File: config.mk
export PLATFORM = ihp-sg13g2
export DESIGN_NAME = cpu_trace_fifo
export DESIGN_NICKNAME = d
export VERILOG_FILES = /design/src/rtl/cpu_trace_fifo.sv
export SDC_FILE = /design/constraint.sdc
export NUM_CORES = 1
export LEC_CHECK = 0
export BUFFER_PORTS_ARGS = -buffer_cell sg13g2_buf_2
export CORE_ASPECT_RATIO = 1.75
export CORE_MARGIN = 22
export CORE_UTILIZATION = 40
export DETAILED_ROUTE_END_ITERATION = 12
export GPL_ROUTABILITY_DRIVEN = 0
export HOLD_SLACK_MARGIN = 0.08
export PLACE_DENSITY = 0.64
export SYNTH_ARGS = -nofsm -noshare
export SYNTH_HDL_FRONTEND = slang
export SYNTH_SLANG_ARGS = --single-unit
File: constraint.sdc
create_clock -name Clk -period 2.3 [get_ports Clk]
set_input_delay 0.23 -clock Clk [delete_from_list [all_inputs] [get_ports Clk]]
set_output_delay 0.23 -clock Clk [all_outputs]
set_load 0.1 [all_outputs]
File: src/rtl/cpu_trace_fifo.sv
// Trace buffer for the single-cycle CPU: records {PC, Inst, R} per cycle into a
// circular buffer, with optional PC trigger, drained through a fall-through read port.
module cpu_trace_fifo #(
  parameter int DEPTH = 16,
  parameter int AW    = 4
) (
  input  logic          Clk,
  input  logic          Rst_n,
  input  logic [31:0]   PC,
  input  logic [31:0]   Inst,
  input  logic [31:0]   R,
  input  logic          Arm,
  input  logic          Stop,
  input  logic          TrigEn,
  input  logic [31:0]   TrigPC,
  input  logic          RdReady,
  output logic          RdValid,
  output logic [31:0]   RdPC,
  output logic [31:0]   RdInst,
  output logic [31:0]   RdR,
  output logic [AW:0]   Count,
  output logic [15:0]   Dropped,
  output logic [1:0]    State
);

  typedef enum logic [1:0] {
    IDLE      = 2'd0,
    WAIT_TRIG = 2'd1,
    CAPTURE   = 2'd2,
    DONE      = 2'd3
  } state_t;

  localparam logic [AW:0] FULL_COUNT = (AW + 1)'(DEPTH);

  state_t        state;
  logic [AW-1:0] wrPtr;
  logic [AW-1:0] rdPtr;
  logic [95:0]   mem [DEPTH];

  logic push;
  logic pop;
  logic full;
  logic accept;
  logic drop;

  // Stop always wins over capture, including on the trigger-match cycle.
  always_comb begin
    push = 1'b0;
    if (!Stop) begin
      if (state == CAPTURE)
        push = 1'b1;
      else if (state == WAIT_TRIG && PC == TrigPC)
        push = 1'b1;
    end
  end

  assign RdValid = (Count != '0);
  assign full    = (Count == FULL_COUNT);
  assign pop     = RdValid & RdReady;
  assign accept  = push & (~full | pop);
  assign drop    = push & full & ~pop;

  always_ff @(posedge Clk) begin
    if (!Rst_n) begin
      state   <= IDLE;
      wrPtr   <= '0;
      rdPtr   <= '0;
      Count   <= '0;
      Dropped <= '0;
    end else begin
      case (state)
        IDLE, DONE: begin
          if (Arm) begin
            state   <= TrigEn ? WAIT_TRIG : CAPTURE;
            Dropped <= '0;
          end
        end
        WAIT_TRIG: begin
          if (Stop)
            state <= IDLE;
          else if (PC == TrigPC)
            state <= CAPTURE;
        end
        CAPTURE: begin
          if (Stop)
            state <= DONE;
        end
        default: state <= IDLE;
      endcase

      if (accept)
        wrPtr <= wrPtr + 1'b1;
      if (pop)
        rdPtr <= rdPtr + 1'b1;

      if (accept && !pop)
        Count <= Count + 1'b1;
      else if (pop && !accept)
        Count <= Count - 1'b1;

      if (drop && Dropped != 16'hFFFF)
        Dropped <= Dropped + 1'b1;
    end
  end

  always_ff @(posedge Clk) begin
    if (Rst_n && accept)
      mem[wrPtr] <= {PC, Inst, R};
  end

  assign {RdPC, RdInst, RdR} = mem[rdPtr];
  assign State = state;

endmodule

==> results of run 1 <==
[worst reg2reg max path: stages (launching register included)]
cell	delay [ns]
dfrbpq_1	0.26
nor2b_1	0.18
nand2_1	0.26
or3_1	0.22
nand2_1	0.08
buf_2	0.15
buf_1	0.11
nand3_1	0.17
buf_4	0.18
buf_8	0.12
buf_1	0.09
mux2_1	0.14
[kinds of logic after synthesis]
| logic type | after synthesis | share of synthesized area |
|---|---|---|
| other | 1 | 0.0000549 |
| and+or+nand+nor | 151 | 0.0109 |
| DFF | 1571 | 0.582 |
| xor gates and xnor gates | 41 | 0.00450 |
| buffers and inverters | 546 | 0.0485 |
| AOI/OAI and AO/OA | 46 | 0.00321 |
| muxes | 2024 | 0.350 |
[cells in the mapped netlist, types with 5 or more instances]
cell type / instances / share of area
a21oi_1: 12 / 0.00082
buf_16: 21 / 0.0072
nor2_1: 32 / 0.0018
mux4_1: 480 / 0.14
nor3_1: 11 / 0.00076
nand3_1: 10 / 0.00069
nor4_1: 13 / 0.0011
mux2_1: 1544 / 0.21
buf_4: 80 / 0.0088
inv_1: 23 / 0.00095
xor2_1: 37 / 0.0041
buf_8: 61 / 0.011
and2_1: 14 / 0.00096
nor2b_1: 5 / 0.00034
nand4_1: 20 / 0.0016
nand2_1: 23 / 0.0013
buf_1: 302 / 0.017
dfrbpq_1: 1571 / 0.58
o21ai_1: 32 / 0.0022
buf_2: 59 / 0.0041
nand2b_1: 5 / 0.00034
[final cells by class]
class	count	area share
flip-flops and latches	1571	0.457
repair buffers	1184	0.117
multi-input cells	2262	0.289
inverters	23	0.000743
clock buffers	254	0.0684
tie cells	1571	0.0676
[power breakdown]
group | switching (mW) | internal, mW | total (mW)
clock network | 8.39 | 16.1 | 24.4
logic | 8.85 | 9.06 | 17.9
registers | 0.511 | 38.8 | 39.3
total | 17.7 | 63.9 | 81.7
[per-stage QoR]
| step | power [mW] | utilization |
|---|---|---|
| 2_1_floorplan | 49.8 | - |
| 3_3_place_gp | 57.3 | 0.472 |
| 3_5_place_dp | 57.3 | 0.472 |
| 4_1_cts | 81.9 | 0.513 |
| 5_1_grt | 83.7 | 0.514 |
| 6_report | 81.7 | 0.514 |
[what timing repair did]
action                                 CTS  global route
setup endpoints to repair               87           247
setup buffers                            1             5
pin swaps                                1             1
gates resized for setup                 40            63
hold buffers                            92             4
endpoints found under the hold margin  516             5
[worst min-delay path by stage]
stage	to	start	depth (start not counted)	slack, ns
2_1_floorplan	mem[11][57]$_DFFE_PP_	mem[11][57]$_DFFE_PP_	1	0.30
3_3_place_gp	mem[3][37]$_DFFE_PP_	mem[3][37]$_DFFE_PP_	1	0.31
3_5_place_dp	mem[3][82]$_DFFE_PP_	mem[3][82]$_DFFE_PP_	1	0.31
4_1_cts	mem[15][83]$_DFFE_PP_	PC[19]	3	0.08
5_1_grt	mem[8][74]$_DFFE_PP_	PC[10]	3	0.08
6_report	mem[8][74]$_DFFE_PP_	PC[10]	3	0.21
[sequential cells by signal (all words and copies together), names as in the netlist, named ones only]
signal   cells
rdPtr        4
wrPtr        4
Dropped     16
State        2
mem       1536
Count        5
[per-layer routing]
| metal | global-route usage | vias up |
|---|---|---|
| Metal2 | 0.231 | 19400 |
| Metal1 | - | 21500 |
| Metal3 | 0.135 | 322 |
| Metal5 | 0 | - |
| Metal4 | 0.000593 | 2 |
==> Implementation_results.wiki, run 1 <==
{| class="wikitable"
! Metric !! Value
|-
| Drc violations || 0
|-
| Power density cells || 485 mW/mm²
|-
| Die height || a little over 800 µm
|-
| Most used flip-flop cell after synthesis || dfrbpq_1
|-
| Post-synth cell types || 33
|-
| Cell area after synthesis || between 0.1 and 0.15 mm²
|-
| Largest buffer count on any clock path || 4
|-
| Number of gates on the worst path with buffers counted || 15
|-
| Endpoint class of the critical path || flip-flop
|-
| Standard cell area after detailed placement || 0.155 mm²
|-
| Hold crit path type || in -> reg
|-
| Startpoint-to-endpoint class of the critical path || in -> reg
|-
| Violations in the final reports || negative setup slack
|-
| Sequential cell area || 0.0770 mm²
|-
| Depth of the CTS H-tree || 5
|-
| Area of all placed cells without fillers || approximately 0.17 mm²
|-
| Clock latency reported for the late side of the worst-skew pair || ~0.42 ns
|-
| Final Critical Period || ~2.3 ns
|-
| Total number of tap cells || 0
|-
| Max Cap Viol || 0
|-
| Via density per instance || around 6
|-
| Number of sinks driven by the clock tree || about 1.6k
|-
| NumNets Final || between 6k and 7k
|-
| Worst reg2reg path startpoint || State[0]$_SDFFE_PN0P_
|-
| Total length of routed Metal4 wires || 2.37 mm
|-
| Warning count from the yosys run || 1
|-
| RSZ-0062 raised after global routing || true
|-
| Number of buffers created by CTS || 238
|-
| Number of ports placed on the die boundary || approximately 250
|-
| HPWL after detailed placement || just over 200 mm
|-
| Area of combinational cells with multiple inputs || approximately 0.049 mm²
|-
| Pre-CTS setup slack || -0.568 ns
|-
| Buffers & Inverters on Critical Path || 8
|-
| Critical Path Start Type || input pin
|-
| Final WS setup || -0.0181 ns
|-
| Fin Setup TNS || -0.145 ns
|-
| CP Data Arrival Time || roughly 2.6 ns
|-
| Max_slew headroom || 0.845
|-
| Worst flop-to-flop path endpoint || mem[12][46]$_DFFE_PP_
|-
| Wire length of the first global-routing pass || around 390 mm
|-
| Req. time, crit path || approximately 2.6 ns
|-
| Most common cell after layout, fill and taps aside || tiehi
|-
| Leakage || approximately 11,000 nW
|-
| Critical path capture point || mem[12][46]$_DFFE_PP_
|-
| Core Box Area || around 0.33 mm²
|-
| Syn_area_per_cell || roughly 30 µm²
|-
| Non-filler cells in the finished layout || between 6k and 7k
|-
| Average wire per cell in the routed design || around 39 µm
|-
| Clock input transition at the sequential cells of the worst setup and hold paths || ~0.02 ns
|-
| DIE WIDTH || 478 µm
|-
| CTS tree || done
|-
| Least-Margin Pin Slew || a little under 0.4 ns
|-
| Ordered list of cells on the worst path || dlygate4sd3_1, buf_2, xor2_1, nor4_1, nand4_1, buf_4, or3_1, nand2_1, buf_2, buf_1, nand3_1, buf_4, buf_8, buf_1, mux2_1
|-
| Startpoint of the most critical setup path || PC[7]
|-
| #FFs+latches synth || 1,571
|-
| Finish-stage setup viols || 16
|-
| Detailed-routing wirelength on Metal2 || about 160 mm
|-
| Worst reg2reg path depth || 11
|-
| Syn-to-layout area delta || 27.6%
|-
| Sequential share of the synthesized area || 0.582
|-
| Share of final-layout standard cells stronger than drive strength 1 || 0.149
|-
| Metal3 layer wire length in the routed design || ~110 mm
|-
| Total length of routed wires || 271 mm
|-
| Post-Synthesis Cells || around 4.4k
|-
| Count of buffers inserted at the top-level ports || 253
|-
| Hold_ws || slightly above 0.2 ns
|-
| Vias after detailed routing || 41.2k
|-
| Largest net degree at the start of global routing || 9
|-
| Cell family with the largest share of critical-path delay || buffers and inverters
|-
| Fmax || roughly 430 MHz
|-
| Diode insertion count for antenna repair || 0
|-
| Most frequent cells in the layout || tiehi, dfrbpq_1, mux2_1
|-
| # placed instances || about 6.5k
|-
| Fin Clk Skew || between 0.015 and 0.02 ns
|-
| Master cell of the clock root buffer || buf_16
|-
| Status || complete, but fails checks
|-
| Row cnt || 200
|-
| Post-route fraction of the period consumed by the critical path || 1.01
|-
| Number of antenna violations at the first check in global routing || 1
|-
| Uppermost layer routed || Metal5
|-
| Number of nets still failing antenna checks after routing || 0
|-
| GR Overflow Total || 0
|-
| Final max-slew violation count || 0
|-
| Critical Path Fanout Max || 8
|-
| Final Hold Vio Count || 0
|-
| Highest ir drop seen on vdd || between 0.01 and 0.015 V
|-
| Via count of the first global-routing pass || ~46k
|-
| Maximum single-stage delay on the critical path || approximately 0.36 ns
|-
| Aggregate global-route resource usage || 0.0894
|-
| CP max-delay cell || dlygate4sd3_1
|-
| Number of filler cells placed in the layout || 16.6k
|-
| TritonRoute pass-1 iters || 4
|-
| Starting Density || 0.403
|-
| Area of the die || roughly 0.38 mm²
|-
| Number of max-fanout violations in the final report || 0
|-
| Iteration-0 DRC Markers || about 1.8k
|-
| Setup slack of the most critical reg-to-reg path || ~0.21 ns
|}
(Power assumes the default switching activity.)
==> run 2, diff against run 1 <==
--- a/config.mk
+++ b/config.mk
@@ -8,11 +8,11 @@
 export BUFFER_PORTS_ARGS = -buffer_cell sg13g2_buf_2
 export CORE_ASPECT_RATIO = 1.75
 export CORE_MARGIN = 22
-export CORE_UTILIZATION = 40
+export CORE_UTILIZATION = 55
 export DETAILED_ROUTE_END_ITERATION = 12
 export GPL_ROUTABILITY_DRIVEN = 0
 export HOLD_SLACK_MARGIN = 0.08
-export PLACE_DENSITY = 0.64
+export PLACE_DENSITY = 0.82
 export SYNTH_ARGS = -nofsm -noshare
 export SYNTH_HDL_FRONTEND = slang
 export SYNTH_SLANG_ARGS = --single-unit
==> Implementation_results.wiki, run 2 (same netlist as run 1, synthesis figures left out) <==
{| class="wikitable"
! Metric !! Value
|-
| Fin Setup TNS || 0 ns (was -0.145 ns)
|-
| Number of filler cells placed in the layout || 8,948 (was 16.6k)
|-
| Setup slack of the most critical reg-to-reg path || 0.25 ns (was 0.21 ns)
|-
| Cell internal power dissipation || 63.6 mW (was 63.9 mW)
|-
| Die height || 692 µm (was 804 µm)
|-
| Max Cap Viol || 0 (unchanged)
|-
| Req. time, crit path || 2.61 ns (was 2.59 ns)
|-
| Status || complete, but fails checks (unchanged)
|-
| Iteration-0 DRC Markers || 2,075 (was 1,750)
|-
| Startpoint-to-endpoint class of the critical path || in -> reg (unchanged)
|-
| Total length of routed wires || 262 mm (was 271 mm)
|-
| CTS tree || done (unchanged)
|-
| Non-filler cells in the finished layout || 6,828 (was 6,865)
|-
| Switching share of total power || 0.216 (was 0.217)
|-
| Pre-CTS setup slack || -0.383 ns (was -0.568 ns)
|-
| Worst flop-to-flop path endpoint || mem[1][86]$_DFFE_PP_ (was mem[12][46]$_DFFE_PP_)
|-
| Share of final-layout standard cells stronger than drive strength 1 || 0.143 (was 0.149)
|-
| Hold Path End || mem[2][90]$_DFFE_PP_ (was mem[8][74]$_DFFE_PP_)
|-
| Critical Path Start Type || input pin (unchanged)
|-
| Starting Density || 0.552 (was 0.403)
|-
| Fmax || 437 MHz (was 431 MHz)
|-
| Total number of tap cells || 0 (unchanged)
|-
| Number of ports placed on the die boundary || 254 (unchanged)
|-
| Total length of routed Metal4 wires || 5.05 mm (was 2.37 mm)
|-
| # placed instances || 6,465 (was 6,510)
|-
| Total power draw || 81.1 mW (was 81.7 mW)
|-
| Count of buffers inserted at the top-level ports || 253 (unchanged)
|-
| HPWL after detailed placement || 193 mm (was 207 mm)
|-
| NumNets Final || 6,957 (was 6,985)
|-
| Sequential cell fraction of total power || 0.485 (was 0.481)
|-
| Largest regs || mem: 1536 flops, Dropped: 16 flops, Count: 5 flops (unchanged)
|-
| Max_slew headroom || 0.787 (was 0.845)
|-
| Standard cell area after detailed placement || 0.154 mm² (was 0.155 mm²)
|-
| Area of combinational cells with multiple inputs || 0.0488 mm² (about the same)
|-
| Least-Margin Pin Slew || 0.534 ns (was 0.388 ns)
|-
| Power density cells || 484 mW/mm² (was 485 mW/mm²)
|-
| Hold crit path type || in -> reg (unchanged)
|-
| Syn-to-layout area delta || 26.9% (was 27.6%)
|-
| Final WS setup || 0.0103 ns (was -0.0181 ns)
|-
| Endpoint class of the critical path || flip-flop (unchanged)
|-
| Highest ir drop seen on vdd || 0.00740 V (was 0.0116 V)
|-
| Fin util || 0.701 (was 0.514)
|-
| Finish-stage setup viols || 0 (was 16)
|-
| TritonRoute pass-1 iters || 5 (was 4)
|-
| Largest Register || mem (unchanged)
|-
| Most frequent cells in the layout || tiehi, dfrbpq_1, mux2_1 (unchanged)
|-
| Detailed-routing wirelength on Metal2 || 151 mm (was 155 mm)
|-
| Metal3 layer wire length in the routed design || 105 mm (was 113 mm)
|-
| Final max-slew violation count || 0 (unchanged)
|-
| GR Overflow Total || 0 (unchanged)
|-
| Fin Clk Skew || 0.0217 ns (was 0.0172 ns)
|-
| Violations in the final reports || max-fanout violations (was negative setup slack)
|-
| Final Critical Period || 2.29 ns (was 2.32 ns)
|-
| Via density per instance || 6.21 (was 6.01)
|-
| Count of cells along the worst hold path || 3 (unchanged)
|-
| Average wire per cell in the routed design || 38.3 µm (was 39.4 µm)
|-
| Largest buffer count on any clock path || 4 (unchanged)
|-
| Number of sinks driven by the clock tree || 1,571 (unchanged)
|-
| DIE WIDTH || 415 µm (was 478 µm)
|-
| Drc violations || 0 (unchanged)
|-
| Post-route fraction of the period consumed by the critical path || 0.996 (was 1.01)
|-
| Clock latency reported for the late side of the worst-skew pair || 0.45 ns (was 0.42 ns)
|-
| Aggregate global-route resource usage || 0.116 (was 0.0894)
|-
| Hold_ws || 0.182 ns (was 0.208 ns)
|-
| Via count of the first global-routing pass || 46.3k (was 46.4k)
|-
| Depth of the CTS H-tree || 5 (unchanged)
|-
| Worst reg2reg path depth || 10 (was 11)
|-
| Power spent charging and discharging nets || 17.5 mW (was 17.7 mW)
|-
| Leakage || 6040 nW (was 11,400 nW)
|-
| Largest net degree at the start of global routing || 17 (was 9)
|-
| Master cell of the clock root buffer || buf_16 (unchanged)
|-
| Number of max-fanout violations in the final report || 1 (was 0)
|-
| Sequential cell area || 0.0770 mm² (about the same)
|-
| Number of antenna violations at the first check in global routing || 5 (was 1)
|-
| Vias after detailed routing || 42.4k (was 41.2k)
|-
| Number of buffers created by CTS || 246 (was 238)
|-
| Launch instance of the worst min-delay path || PC[26] (was PC[10])
|-
| Clock input transition at the sequential cells of the worst setup and hold paths || 0.02 ns (about the same)
|-
| Number of nets still failing antenna checks after routing || 0 (unchanged)
|-
| Max FFs per register || 1,536 (unchanged)
|-
| Wire length of the first global-routing pass || 384 mm (was 392 mm)
|-
| Final Hold Vio Count || 0 (unchanged)
|-
| Area of the die || 0.287 mm² (was 0.385 mm²)
|-
| Clock power frac || 0.298 (was 0.299)
|-
| Row cnt || 171 (was 200)
|-
| Area of all placed cells without fillers || 0.168 mm² (was 0.169 mm²)
|-
| Most common cell after layout, fill and taps aside || tiehi (unchanged)
|-
| Core Box Area || 0.239 mm² (was 0.328 mm²)
|-
| CP Data Arrival Time || 2.60 ns (was 2.61 ns)
|-
| Critical Path Fanout Max || 6 (was 8)
|-
| Worst reg2reg path startpoint || State[0]$_SDFFE_PN0P_ (unchanged)
|-
| Combinational fraction of design power || 0.217 (was 0.219)
|}
## run 2: metal layers
metal | vias up | GRT usage | part of all wire
Metal1 | 21400 | - | -
Metal2 | 20300 | 0.305 | 0.58
Metal3 | 666 | 0.169 | 0.40
Metal4 | 6 | 0.00198 | 0.019
Metal5 | - | 0 | 0.00021
## run 2: what timing repair did
item                                    4_1_cts  5_1_grt
endpoints found under the setup margin       81      118
cloned                                        0        0
setup buffers                                 0        3
hold buffers                                104        3
hold endpoints to repair                    659        8
gates resized for setup                      76       41
## run 2: how the worst max path moves through the flow
stage	startpoint	to	cells after the start
6_report	PC[24]	mem[1][86]$_DFFE_PP_	15
5_1_grt	flip-flop	RdR[4]	6
4_1_cts	flip-flop	RdR[20]	6
3_5_place_dp	PC[11]	mem[2][3]$_DFFE_PP_	13
3_3_place_gp	PC[11]	mem[2][3]$_DFFE_PP_	13
2_1_floorplan	Count[0]$_SDFFE_PN0P_	Count[0]$_SDFFE_PN0P_	8
## run 2: final cells by class
class,instances,area share
diodes,1,0.0000325
flip-flops and latches,1571,0.459
repair buffers,1148,0.113
inverters,23,0.000747
multi-input cells,2262,0.291
tie cells,1571,0.0680
clock buffers,252,0.0682
## run 2: power groups by stage
stage          sequential, mW  clock (mW)  combinational, mW
6_report                 39.3        24.2               17.6
4_1_cts                  39.3        24.2               17.6
5_1_grt                  39.4        25.1               18.3
3_5_place_dp             39.6           0               17.4
3_3_place_gp             39.5           0               17.3
2_1_floorplan            39.5           0               10.3
## run 2: worst max-delay path: stages
cell	delay, ns
dlygate4sd3_1	0.37
buf_2	0.09
xor2_1	0.12
nor4_1	0.17
buf_1	0.10
nand4_1	0.17
buf_4	0.15
or3_1	0.18
nand2_1	0.10
buf_1	0.14
nand4_1	0.20
buf_4	0.18
buf_8	0.12
buf_4	0.11
mux2_1	0.15
==> run 3, diff against run 2 <==
--- a/config.mk
+++ b/config.mk
@@ -12,7 +12,7 @@
 export DETAILED_ROUTE_END_ITERATION = 12
 export GPL_ROUTABILITY_DRIVEN = 0
 export HOLD_SLACK_MARGIN = 0.08
-export PLACE_DENSITY = 0.82
+export PLACE_DENSITY = 0.85
 export SYNTH_ARGS = -nofsm -noshare
 export SYNTH_HDL_FRONTEND = slang
 export SYNTH_SLANG_ARGS = --single-unit
==> constraint.sdc (replaced) <==
create_clock -name Clk -period 1.97 [get_ports Clk]
set_input_delay 0.394 -clock Clk [delete_from_list [all_inputs] [get_ports Clk]]
set_output_delay 0.394 -clock Clk [all_outputs]
set_load 0.1 [all_outputs]
==> Implementation_results.wiki, run 3 (same netlist as run 1, synthesis figures left out) <==
{| class="wikitable"
! Metric !! Value
|-
| Number of nets still failing antenna checks after routing || 0 (unchanged)
|-
| Syn-to-layout area delta || 36.7% (was 26.9%)
|-
| Count of buffers inserted at the top-level ports || 253 (unchanged)
|-
| Share of final-layout standard cells stronger than drive strength 1 || 0.171 (was 0.143)
|-
| Max_slew headroom || 0.843 (was 0.787)
|-
| Number of ports placed on the die boundary || 254 (unchanged)
|-
| Largest Register || mem (unchanged)
|-
| Wire length of the first global-routing pass || 428 mm (was 384 mm)
|-
| Top cell by count, worst path || buf_16 (was buf_4)
|-
| Depth of the CTS H-tree || 5 (unchanged)
|-
| Starting Density || 0.552 (unchanged)
|-
| Req. time, crit path || 2.29 ns (was 2.61 ns)
|-
| Via density per instance || 7.02 (was 6.21)
|-
| Hold crit path type || in -> reg (unchanged)
|-
| Final Hold Vio Count || 0 (unchanged)
|-
| Clock latency reported for the late side of the worst-skew pair || 0.46 ns (was 0.45 ns)
|-
| Diode insertion count for antenna repair || 0 (was 1)
|-
| Clock input transition at the sequential cells of the worst setup and hold paths || 0.03 ns (was 0.02 ns)
|-
| Cell internal power dissipation || 75.8 mW (was 63.6 mW)
|-
| Area of the die || 0.287 mm² (unchanged)
|-
| Iteration-0 DRC Markers || 3,877 (was 2,075)
|-
| Setup slack of the most critical reg-to-reg path || -0.12 ns (was 0.25 ns)
|-
| DIE WIDTH || 415 µm (unchanged)
|-
| Switching share of total power || 0.225 (was 0.216)
|-
| Core Box Area || 0.239 mm² (unchanged)
|-
| Most frequent cells in the layout || tiehi, dfrbpq_1, mux2_1 (unchanged)
|-
| Sequential cell fraction of total power || 0.471 (was 0.485)
|-
| Row cnt || 171 (unchanged)
|-
| Worst flop-to-flop path endpoint || mem[6][12]$_DFFE_PP_ (was mem[1][86]$_DFFE_PP_)
|-
| Buffers & Inverters on Critical Path || 9 (was 8)
|-
| Number of max-fanout violations in the final report || 1 (unchanged)
|-
| TritonRoute pass-1 iters || 5 (unchanged)
|-
| Least-Margin Pin Slew || 0.395 ns (was 0.534 ns)
|-
| Max FFs per register || 1,536 (unchanged)
|-
| Largest regs || mem: 1536 flops, Dropped: 16 flops, Count: 5 flops (unchanged)
|-
| Critical path capture point || mem[6][68]$_DFFE_PP_ (was mem[1][86]$_DFFE_PP_)
|-
| CP max-delay cell || nand4_1 (was dlygate4sd3_1)
|-
| Startpoint of the most critical setup path || TrigPC[27] (was PC[24])
|-
| Via count of the first global-routing pass || 48.5k (was 46.3k)
|-
| Number of gates on the worst path with buffers counted || 16 (was 15)
|-
| Aggregate global-route resource usage || 0.131 (was 0.116)
|-
| Final WS setup || -0.280 ns (was 0.0103 ns)
|-
| Drc violations || 0 (unchanged)
|-
| Worst reg2reg path startpoint || Count[0]$_SDFFE_PN0P_ (was State[0]$_SDFFE_PN0P_)
|-
| Max Cap Viol || 0 (unchanged)
|-
| Most common cell after layout, fill and taps aside || tiehi (unchanged)
|-
| Leakage || 5750 nW (was 6040 nW)
|-
| GR Overflow Total || 0 (unchanged)
|-
| Fin util || 0.755 (was 0.701)
|-
| Final Critical Period || between 2 and 2.5 ns
|-
| Cell family with the largest share of critical-path delay || simple AND/OR/NAND/NOR gates (was buffers and inverters)
|-
| Largest buffer count on any clock path || 4 (unchanged)
|-
| Violations in the final reports || max-fanout violations, negative setup slack (was max-fanout violations)
|-
| Largest net degree at the start of global routing || 17 (unchanged)
|-
| Critical Path Start Type || input pin (unchanged)
|-
| Finish-stage setup viols || 1,615 (was 0)
|-
| NumNets Final || 7,195 (was 6,957)
|-
| Combinational fraction of design power || 0.234 (was 0.217)
|-
| Highest ir drop seen on vdd || 0.0110 V (was 0.00740 V)
|-
| HPWL after detailed placement || 195 mm (was 193 mm)
|-
| Startpoint-to-endpoint class of the critical path || in -> reg (unchanged)
|-
| Number of filler cells placed in the layout || 7,353 (was 8,948)
|-
| Fin Setup TNS || -234.09 ns (was 0 ns)
|-
| Number of sinks driven by the clock tree || 1,571 (unchanged)
|-
| Ordered list of cells on the worst path || buf_16, xor2_1, nor4_2, buf_2, nand4_1, buf_4, or3_1, nand2_2, buf_8, nand4_1, buf_1, buf_2, buf_16, buf_16, buf_4, mux2_1 (was dlygate4sd3_1, buf_2, xor2_1, nor4_1, buf_1, nand4_1, buf_4, or3_1, nand2_1, buf_1, nand4_1, buf_4, buf_8, buf_4, mux2_1)
|-
| RSZ-0062 raised after global routing || true
|-
| Master cell of the clock root buffer || buf_16 (unchanged)
|-
| Die height || 692 µm (unchanged)
|-
| Endpoint class of the critical path || flip-flop (unchanged)
|-
| Vias after detailed routing || 49.6k (was 42.4k)
|-
| Total number of tap cells || 0 (unchanged)
|-
| Status || complete, but fails checks (unchanged)
|-
| CP Data Arrival Time || 2.57 ns (was 2.60 ns)
|-
| Number of antenna violations at the first check in global routing || 2 (was 5)
|-
| Worst reg2reg path depth || 10 (unchanged)
|-
| Clock power frac || 0.295 (was 0.298)
|-
| Average wire per cell in the routed design || 47.9 µm (was 38.3 µm)
|-
| Critical Path Fanout Max || 7 (was 6)
|-
| Fin Clk Skew || 0.0262 ns (was 0.0217 ns)
|-
| Power spent charging and discharging nets || 22.0 mW (was 17.5 mW)
|-
| Fmax || 445 MHz
|-
| CTS tree || done (unchanged)
|-
| Total length of routed wires || 339 mm (was 262 mm)
|-
| Post-route fraction of the period consumed by the critical path || 1.14
|-
| Number of buffers created by CTS || 246 (unchanged)
|-
| Power density cells || 541 mW/mm² (was 484 mW/mm²)
|-
| Maximum single-stage delay on the critical path || 0.33 ns (was 0.37 ns)
|-
| Final max-slew violation count || 0 (unchanged)
|}
[run 3: cell count changes in the layout (fill, tap and decap cells not counted), moves of 5 or more]
cell / before / now
buf_16: 402 / 709
buf_4: 131 / 50
buf_1: 326 / 396
dlygate4sd3_1: 107 / 52
buf_2: 280 / 236
buf_8: 154 / 195
nor4_1: 13 / 8
nor4_2: 3 / 8
[run 3: final cells by class]
cell class,count,area (µm²),area share
clock buffer,252,11400,0.0633
inverter,23,125,0.000693
multi-input combinational,2262,48800,0.270
sequential,1571,77000,0.426
tie,1571,11400,0.0631
timing repair buffer,1386,31900,0.177
[run 3: power by group through the flow]
stage | Combinational, mW | Clock [mW] | Sequential [mW]
after global routing | 23.6 | 29.8 | 46.1
after CTS | 22.3 | 28.2 | 45.9
after detailed placement | 20.9 | 0 | 46.2
final | 22.9 | 28.8 | 46.0
after floorplan | 12.0 | 0 | 46.1
after global placement | 20.8 | 0 | 46.2
[run 3: per-stage QoR]
| step | hold WS (ns) | setup slack, ns | instance area (µm²) | cells | total power [mW] |
|---|---|---|---|---|---|
| finish | 0.190 | -0.280 | 181000 | 7065 | 97.8 |
| CTS | 0.0809 | -0.292 | 173000 | 6864 | 96.4 |
| detailed placement | 0.309 | -0.863 | 155000 | 6495 | 67.2 |
| floorplan | 0.298 | 0.000634 | 144000 | 5950 | 58.1 |
| global placement | 0.306 | -0.905 | 155000 | 6495 | 67.0 |
| global route | 0.0575 | -0.417 | 181000 | 7065 | 99.5 |
[run 3: worst min path at each step]
stage	from	endpoint	cells after the start
6_report	R[0]	mem[14][0]$_DFFE_PP_	2
5_1_grt	R[22]	mem[5][22]$_DFFE_PP_	2
4_1_cts	Inst[1]	mem[0][33]$_DFFE_PP_	2
3_5_place_dp	mem[4][87]$_DFFE_PP_	mem[4][87]$_DFFE_PP_	1
3_3_place_gp	Dropped[15]$_SDFFE_PN0P_	Dropped[15]$_SDFFE_PN0P_	2
2_1_floorplan	mem[11][57]$_DFFE_PP_	mem[11][57]$_DFFE_PP_	1
[run 3: routing by layer]
| layer | GRT usage | routed length, µm | vias to the layer above |
|---|---|---|---|
| Metal1 | - | - | 21900 |
| Metal5 | 0.0000945 | 50 | - |
| Metal3 | 0.178 | 123000 | 2269 |
| Metal4 | 0.00634 | 22700 | 10 |
| Metal2 | 0.358 | 193000 | 25400 |
[run 3: timing repair]
action,4_1_cts,5_1_grt
setup endpoints to repair,1619,1577
hold buffers,47,5
resized for setup,462,417
hold endpoints to repair,103,12
setup buffers,76,220
pin swaps,9,12
